$ cat src/rtl/serial_sub_ctrl.sv
// serial_sub_ctrl
// Bit-serial subtraction controller: computes a - b - bin over WIDTH bits,
// one full-subtractor step per clock, LSB first, with the running borrow
// held in a flop between steps.
//
// Ports
//   clk    : clock, all state updates on the rising edge
//   rst    : synchronous reset, active-high, overrides everything
//   start  : request, sampled only while busy=0
//   a, b   : minuend / subtrahend, captured on the accepting edge
//   bin    : borrow-in, captured on the accepting edge
//   busy   : operation in progress (WIDTH cycles per operation)
//   done   : one-cycle pulse, diff/bout were just updated
//   diff   : registered (a - b - bin) mod 2^WIDTH
//   bout   : registered final borrow, 1 when a < b + bin (unsigned)
//
// state | meaning
// ------+---------------------------------------------------------------
// IDLE  | waiting for start; results hold; start here loads the operands
// RUN   | one bit step per edge; the cnt==WIDTH-1 step publishes results

module serial_sub_ctrl #(
    parameter int WIDTH = 8
) (
    input  logic             clk,
    input  logic             rst,
    input  logic             start,
    input  logic [WIDTH-1:0] a,
    input  logic [WIDTH-1:0] b,
    input  logic             bin,
    output logic             busy,
    output logic             done,
    output logic [WIDTH-1:0] diff,
    output logic             bout
);

    typedef enum logic {
        IDLE = 1'b0,
        RUN  = 1'b1
    } state_t;

    localparam logic [4:0] CNT_LAST = 5'(WIDTH - 1);

    state_t           state;
    state_t           state_nxt;
    logic [WIDTH-1:0] a_sh;
    logic [WIDTH-1:0] b_sh;
    logic [4:0]       cnt;
    logic             borrow;
    logic             bit_d;
    logic             borrow_nxt;
    logic             load;
    logic             step;
    logic             last;
    logic [WIDTH-1:0] d_shift;

    // full-subtractor cell on the current LSBs
    assign bit_d      = a_sh[0] ^ b_sh[0] ^ borrow;
    assign borrow_nxt = (~a_sh[0] & b_sh[0]) | (~(a_sh[0] ^ b_sh[0]) & borrow);

    always_ff @(posedge clk) begin
        if (rst) begin
            state <= IDLE;
        end else begin
            state <= state_nxt;
        end
    end

    always_comb begin
        state_nxt = state;
        busy      = 1'b0;
        load      = 1'b0;
        step      = 1'b0;
        last      = 1'b0;
        case (state)
            IDLE: begin
                if (start) begin
                    load      = 1'b1;
                    state_nxt = RUN;
                end
            end
            RUN: begin
                busy = 1'b1;
                step = 1'b1;
                if (cnt == CNT_LAST) begin
                    last      = 1'b1;
                    state_nxt = IDLE;
                end
            end
            default: state_nxt = IDLE;
        endcase
    end

    // d_sh only needs the upper WIDTH-1 result bits; the last step's cell
    // output supplies the MSB directly, so the shifted-out bit is never stored.
    generate
        if (WIDTH == 1) begin : g_w1
            assign d_shift = bit_d;
        end else begin : g_wn
            logic [WIDTH-1:1] d_sh;

            assign d_shift = {bit_d, d_sh};

            always_ff @(posedge clk) begin
                if (rst || load) begin
                    d_sh <= '0;
                end else if (step) begin
                    d_sh <= d_shift[WIDTH-1:1];
                end
            end
        end
    endgenerate

    always_ff @(posedge clk) begin
        if (rst) begin
            a_sh   <= '0;
            b_sh   <= '0;
            cnt    <= '0;
            borrow <= 1'b0;
            diff   <= '0;
            bout   <= 1'b0;
            done   <= 1'b0;
        end else begin
            done <= 1'b0;
            if (load) begin
                a_sh   <= a;
                b_sh   <= b;
                borrow <= bin;
                cnt    <= '0;
            end else if (step) begin
                a_sh   <= a_sh >> 1;
                b_sh   <= b_sh >> 1;
                borrow <= borrow_nxt;
                if (last) begin
                    diff <= d_shift;
                    bout <= borrow_nxt;
                    done <= 1'b1;
                end else begin
                    cnt <= cnt + 5'd1;
                end
            end
        end
    end

endmodule

$ cat config.mk
export PLATFORM = asap7
export DESIGN_NAME = serial_sub_ctrl
export DESIGN_NICKNAME = d
export VERILOG_FILES = /design/src/rtl/serial_sub_ctrl.sv
export SDC_FILE = /design/constraint.sdc
export NUM_CORES = 1
export LEC_CHECK = 0
export BUFFER_PORTS_ARGS = -buffer_cell BUFx2_ASAP7_75t_R
export CAP_MARGIN = 30
export CORE_MARGIN = 2
export CORE_UTILIZATION = 35
export CORNER = TC
export DETAILED_ROUTE_END_ITERATION = 16
export GPL_TIMING_DRIVEN = 0
export SYNTH_ARGS = -nofsm -noshare
export SYNTH_HDL_FRONTEND = slang
export SYNTH_SLANG_ARGS = --single-unit
$ cat constraint.sdc
# times in ps, capacitances in fF
create_clock -name clk -period 225 [get_ports clk]
set_input_delay 45 -clock clk [delete_from_list [all_inputs] [get_ports clk]]
set_output_delay 45 -clock clk [all_outputs]
set_load 5 [all_outputs]
# After elaboration in Yosys (flattened, before gate mapping)
# Index checks and enable logic that the tools add are counted.
[op_classes]
addsub = 1
n_eq_ne = 1
n_mux = 14
bitwise = 11
reduce_logical = 6
[ops]
columns = ["operator", "n"]
rows = [
  ["8-bit two-way mux", 4],
  ["1-bit two-way mux", 9],
  ["1-bit inverter", 6],
  ["5-bit by 1-bit adder with 5-bit output, second input constant", 1],
  ["5-bit by 3-bit equality test with 1-bit output, second input constant", 1],
  ["3-bit AND reduction", 1],
  ["3-bit OR reduction", 1],
  ["1-bit bitwise AND", 2],
  ["1-bit one-hot mux with 2 select lines", 1],
  ["2-bit AND reduction", 1],
  ["2-bit nonzero test", 1],
  ["2-bit OR reduction", 1],
  ["1-bit bitwise XOR", 2],
  ["1-bit logical OR", 1],
  ["1-bit OR", 1],
]
[totals]
ff_bits = 40
in_bits = 20
output_inout_bits = 11
elab_cells = 42

# Logic depth before layout (Yosys ltp)
# Gate-level depths: netlist (run 1).
[logic_depth]
depth_word = 6
depth_mapped = 5

# Worst setup path after synthesis (run 1)
# OpenSTA, ideal clock, no wires.
[synth_path]
kind = "register to register"
startpoint = "register state"
endpoint = "register diff[7]"
t_arrival_ps = 210.4
required_time_ps = 218.2
slack_ps = 7.9
stages_incl_launch_ff = 6
n_path_buf = 2
period_less_slack_ps = 217.1
path_cell_list = "DFFHQNx1 -> BUFx6f -> OR4x1 -> BUFx6f -> OR3x1 -> OA211x2"
[synth_between]
elab_chain_cells = 3
elab_cells_between_ends = 5
classes_between = "mux (3); bitwise (1); reduce/logical (1)"
[synth_rtl]
columns = ["element", "line_no", "rtl"]
rows = [
  ["start, declared", "44", "state_t state;"],
  ["start signal, assigned", "65", "state <= state_nxt;"],
  ["1-bit two-way mux", "75", "case (state)"],
  ["1-bit inverter (no line)", "-", ""],
  ["3-bit AND reduction (no line) (*)", "-", ""],
  ["end signal, assigned", "135", "diff <= d_shift;"],
  ["end, declared", "33", "output logic [WIDTH-1:0] diff,"],
]
# Every way passes the cells marked *; elsewhere a longest branch is shown, timed or not.
# A chain may end at the register's enable or synchronous reset.

# Worst setup path after layout (run 1)
[layout_path]
startpoint = "register state"
endpoint = "register diff[6]"
# The elaborated chain is that of the path after synthesis.

==> results of run 1 <==
[layer usage]
metal | global-route usage, % | wire length (µm)
M7 | 0 | 0
M6 | 0 | 0
M5 | 1.46 | 24
M4 | 2.04 | 40
M3 | 6.89 | 228
M2 | 9.00 | 218
[synthesized netlist by cell type]
cell type	number	area share (%)
AO21x1	4	1.3
AND2x2	4	1.3
AOI211x1	15	10
OR3x1	9	3.0
OAI21x1	1	0.45
OA211x2	34	15
AND4x1	2	0.79
BUFx2	13	3.7
DFFHQNx1	40	45
OR4x1	1	0.39
XOR2x2	1	0.62
NOR2x1	4	1.3
FAx1	1	0.79
OR5x1	1	0.45
OR2x2	3	1.0
INVx1	24	4.0
BUFx6f	2	1.1
AOI21x1	1	0.45
NAND2x1	23	7.8
AND3x1	2	0.67
BUFx3	1	0.34
[cell families after synthesis]
logic type	Yosys count
AOI/OAI and AO/OA	55
and+or+nand+nor	49
buffers and inverters	40
DFF	40
xor gates and xnor gates	1
adders and majority gates	1
[per-stage QoR]
stage / setup TNS, ps / power [µW] / instance area [µm²] / instances
global route: -134 / 463 / 31.7 / 287
global placement: -30.5 / 293 / 29.8 / 276
CTS: -141 / 455 / 32.0 / 289
finish: -93.6 / 451 / 31.7 / 287
detailed placement: -16.9 / 293 / 29.8 / 276
floorplan: 0 / 281 / 25.9 / 186
[flip-flops by register name, summed over array words and instances (netlist names)]
name and flops:
cnt 5, borrow 1, g_wn.d_sh 7, diff 8, b_sh 8, a_sh 8, bout 1, done 1
state 1
[what timing repair did]
item	4_1_cts	5_1_grt
pin swaps	4	10
gates resized for setup	18	0
hold buffers	0	0
setup endpoints to repair	10	25
cloned	1	0
setup buffers	4	0
[cell type report]
type                            count  share of cell area, %
Buffer                             14                   4.10
Clock buffer                        7                   3.18
Timing Repair Buffer               33                   8.79
Inverter                           24                   3.36
Tap cell                           62                   5.71
Multi-Input combinational cell    106                   37.8
Sequential cell                    40                   36.8
Clock inverter                      1                  0.230
[power by group]
group	internal (µW)	total, µW	switching [µW]
combinational	30.6	60.7	30.1
clock	87.0	163	76.0
sequential	221	227	6.58
total	338	451	113
[critical path, cell delays in order, from the launching register on]
cell,delay (ps)
DFFHQNx1,68
BUFx6f,25
OR4x2,53
BUFx6f,26
OR3x1,28
OA211x2,36
[path summary, 6_finish.rpt]
kind | slack, ps | to
setup / recovery | -12 | diff[6]
hold reg to reg | 53 | b_sh[4]
setup reg to reg | -12 | diff[6]
hold / removal | 14 | b_sh[0]
==> impl_metrics.ini, run 1 <==
[synthesis]
synthSimpleGateAreaFrac_pct = 16.8
yosys_warnings = 1
synth_fa_ha_area_share_pct = 0.787
synth_comb_area_leader = compound AO/OA/AOI/OAI gates
ys_ff_latch = 40
synth_compound_area_share_pct = 27.7
synthXorXnorAreaFrac_pct = 0.618
synth_cells = 186
seq_area_frac_synth_pct = 45.0
synth_area_per_cell_um2 = 0.139
syn_area_um2 = 25.9
synth_fp_nets = 207
ys_types = 21

[clocking]
path_clk_slew_ps = 40
cts_max_level = 2
clk_latency_ps = 55
cts_root_buffer = BUFx2
cts_made_buffers = 5
cts.sinks = 40
ctsLongestPathBuffers = 2
tritoncts = built

[status]
violations = setup timing
status = finished with violations

[placement]
portBuffers = 28
globalplace.congestion = 0.526
pre_cts_slack_ps = -15.0
hpwl_um = 353

[finish]
seq_area_um2 = 11.7
multi_input_area_um2 = 12.0
diodes = 0
area_growth_pct = 22.1
n_fill_cell = 385
final_cell_mix = BUFx2 (43), DFFHQNx1 (40), OA211x2 (34)
final_layout_size_suffix_gt1_share_pct = 44.4
final_util_pct = 44.3
layout_commonest_cell = BUFx2
nets = 245

[die]
fp-row-count = 31
die_w_um = 12.6
io_pins = 31
die_y_um = 12.6
dieArea_um2 = 159
start_util_pct = 36.3
core_um2 = 71.4

[timing]
rsz0062_at_grt = true
timing.final.crit_share_pct = 106
fin_worst_hold_slack_ps = 13.6
max_freq_mhz = 4210
setup_ws_ps = -12.4
setup_viol = 10
finalMaxSlewViolations = 0
hold_violations = 0
max_slew_margin_pct = 81.8
skew_ps = 5.17
worst_pin_slew_ps = 58.2
min_period_ps = 237

[worst_setup_path]
critPathRequiredTime_ps = 280
critical_path_class = reg -> reg
ff2ff_path_depth = 5
startpoint = state
worst-path-max-fanout = 5
end_kind = register
arrival_ps = 292
timing.rr.start = state
startpoint_type = register

[routing]
post_drt_via_cell_ratio = 6.02
drc = 0
routedWlPerCell_um = 1.78
route.final.wire_length_um = 510
drt_first_pass_iters = 3
drt_iter0_drc = 67
postRouteAntennaNets = 0
vias = 1728

[pwr]
power.leakage_uw = 0.0270
peakVddDrop_uv = 3370
powerDensity_nw_per_um2 = 14200

[hold_path]
min_path_cells = 2
worstHoldPathType = in -> reg
hp-start = rst

[grt]
grt_usage_pct = 3.94
grt_pass1_vias = 1679
overflow = 0
grt_pass1_wl_um = 829
grt_max_degree = 14

[job]
maxCapViolations = 0
No activity file was read; power rests on OpenSTA's default activity.
==> run 2: changes to the inputs <==
--- a/config.mk
+++ b/config.mk
@@ -5,6 +5,7 @@
 export SDC_FILE = /design/constraint.sdc
 export NUM_CORES = 1
 export LEC_CHECK = 0
+export ABC_AREA = 1
 export BUFFER_PORTS_ARGS = -buffer_cell BUFx2_ASAP7_75t_R
 export CAP_MARGIN = 30
 export CORE_MARGIN = 2
@@ -12,6 +13,7 @@
 export CORNER = TC
 export DETAILED_ROUTE_END_ITERATION = 16
 export GPL_TIMING_DRIVEN = 0
+export SKIP_CTS_REPAIR_TIMING = 1
 export SYNTH_ARGS = -nofsm -noshare
 export SYNTH_HDL_FRONTEND = slang
 export SYNTH_SLANG_ARGS = --single-unit
==> run 2 against run 1 <==
Non-clock buffer count grew 12. Register-to-register slack gained 19 ps. The run still ends with setup timing unresolved. Final area grew 17%. Highest routed layer unchanged. Clock power shrank 28%. Final cell count grew 22%. Critical path type is now reg -> out. Fmax grew 5.1%. Via count grew 11%.
==> impl_metrics.ini, run 2 <==
[placement]
globalplace.congestion = 0.530
portBuffers = 29
hpwl_um = 383
dpl_cell_area_um2 = 34.2

[grt]
grt_pass1_wl_um = 851
grt_max_degree = 13
overflow = 0
grt_pass1_vias = 1792
grt_usage_pct = 3.66

[timing]
setup_tns_ps = -0.776
setup_viol = 1
max_slew_margin_pct = 78.3
worst_pin_slew_ps = 69.6
rsz0062_at_grt = true
finalMaxSlewViolations = 0
hold_violations = 0
max_freq_mhz = 4430
timing.final.crit_share_pct = 100
min_period_ps = 226
setup_ws_ps = -0.776
skew_ps = 5.90

[synthesis]
dominantRegCellSynth = DFFHQNx1
seq_area_frac_synth_pct = 38.6
synth.top_cell.area_share_pct = 38.6
ys_ff_latch = 40
yosys_warnings = 1
synth_area_leaders = DFFHQNx1 (39%), AOI21x1 (10%), AOI22x1 (7.2%)
yosys.area.top_type = DFFHQNx1
synth_fp_nets = 252
yosysMostFrequentCell = INVx1
synthArstFlopShare_pct = 0
syn_area_um2 = 30.2
synth_area_per_cell_um2 = 0.131
yosys-top-cells-count = INVx1 (47), DFFHQNx1 (40), AOI21x1 (27)
synth_cells = 231
ys_types = 25

[routing]
drt_first_pass_iters = 4
post_drt_via_cell_ratio = 5.46
routedWlPerCell_um = 1.44
drc = 0
vias = 1916
postRouteAntennaNets = 0
drt_iter0_drc = 38
route.final.wire_length_um = 507

[die]
dieArea_um2 = 177
start_util_pct = 36.7
io_pins = 31
fp-row-count = 33
die_w_um = 13.3
die_y_um = 13.3
core_um2 = 82.3

[clocking]
tritoncts = built
clk_latency_ps = 55
cts_root_buffer = BUFx2
path_clk_slew_ps = 39
cts_made_buffers = 5
cts_max_level = 2
ctsLongestPathBuffers = 2
cts.sinks = 40

[worst_setup_path]
crit_family = buffers and inverters
cp_slowest_cell = DFFHQNx1
critical_path_class = reg -> out
path_common_cell = BUFx12f
arrival_ps = 181
ff2ff_path_depth = 8
worst-path-max-fanout = 4
end_kind = output port
r2r_setup_slack_ps = 6
critPathRequiredTime_ps = 180
crit_buf_inv = 4
worst_path_largest_cell_delay_ps = 60
r2r-end = cnt[4]
startpoint_type = register
path_cells = BUFx6f -> INVx6 -> BUFx12f -> BUFx12f
timing.rr.start = state

[job]
maxCapViolations = 0

[pwr]
powerDensity_nw_per_um2 = 11400
p_total_uw = 421
peakVddDrop_uv = 2800
power.leakage_uw = 0.0326

[finish]
final_layout_size_suffix_gt1_share_pct = 30.2
top_regs = a_sh x8, b_sh x8, diff x8
nets = 305
diodes = 0
final_cell_area_um2 = 37.1
layout_commonest_cell = INVx1
final_cell_mix = INVx1 (47), BUFx2 (39), DFFHQNx1 (38)
area_growth_pct = 22.7

[hold_path]
min_path_cells = 3
min_to = b_sh[1]
hp-start = b[1]
worstHoldPathType = in -> reg

[status]
status = finished with violations
violations = setup timing
## run 2: cell types whose count changed after synthesis, moves of 10 or more
cell	previous run	this run
AOI21x1	1	27
INVx1	24	47
OA211x2	34	0
OAI21x1	1	12
NAND3x1	0	10
AOI211x1	15	1
AOI22x1	0	15
## run 2: power breakdown
part / internal, µW / total [µW] / switching (µW)
logic: 34.6 / 82.5 / 47.9
registers: 218 / 221 / 3.13
clock network: 47.4 / 117 / 70.0
total: 300 / 421 / 121
## run 2: stage by stage
step           cells  worst slack [ps]  hold WS [ps]  util, %
6_report         351            -0.776          3.62     45.0
3_5_place_dp     326             -6.16          62.1     41.6
4_1_cts          334             -64.5         -6.25     42.5
5_1_grt          351             -7.13         0.439     45.0
3_3_place_gp     326             -5.29          61.8     41.6
2_1_floorplan    231              7.43          51.0        -
## run 2: worst reg2reg max path: stages (launching register included)
cell	delay [ps]
DFFHQNx1	59
BUFx6f	24
BUFx3	18
AND2x4	20
BUFx12f	19
NOR2x2	16
BUFx6f	25
OAI21x1	15
NOR2x1	11
## run 2: cell type report
cell class / count / area (µm²)
Timing Repair Buffer: 46 / 3.83
Buffer: 13 / 1.60
Fill cell: 443 / 45.2
Multi-Input combinational cell: 129 / 15.1
Clock inverter: 1 / 0.0729
Tap cell: 66 / 1.92
Sequential cell: 40 / 11.7
Clock buffer: 7 / 0.642
Inverter: 49 / 2.23
## run 2: how the worst max path moves through the flow
stage | depth (start not counted) | endpoint | start
after global placement | 6 | cnt[3] | cnt[0]
final | 4 | busy | state
after CTS | 4 | busy | state
after floorplan | 6 | cnt[3] | cnt[0]
after detailed placement | 6 | cnt[3] | cnt[0]
after global routing | 4 | busy | state
## run 2: cell families after synthesis
family	synth area share, %
AO/OA/AOI/OAI	26.4
buffers and inverters	11.5
adder cells (fa/ha/maj)	0.676
flip-flops	38.6
XOR/XNOR	0.531
AND/OR/NAND/NOR	22.2
## run 2: layer usage
layer | track usage [%] | routed length, µm
M7 | 0 | 0
M6 | 0 | 0
M5 | 1.93 | 30
M4 | 1.40 | 27
M3 | 6.48 | 233
M2 | 8.21 | 216
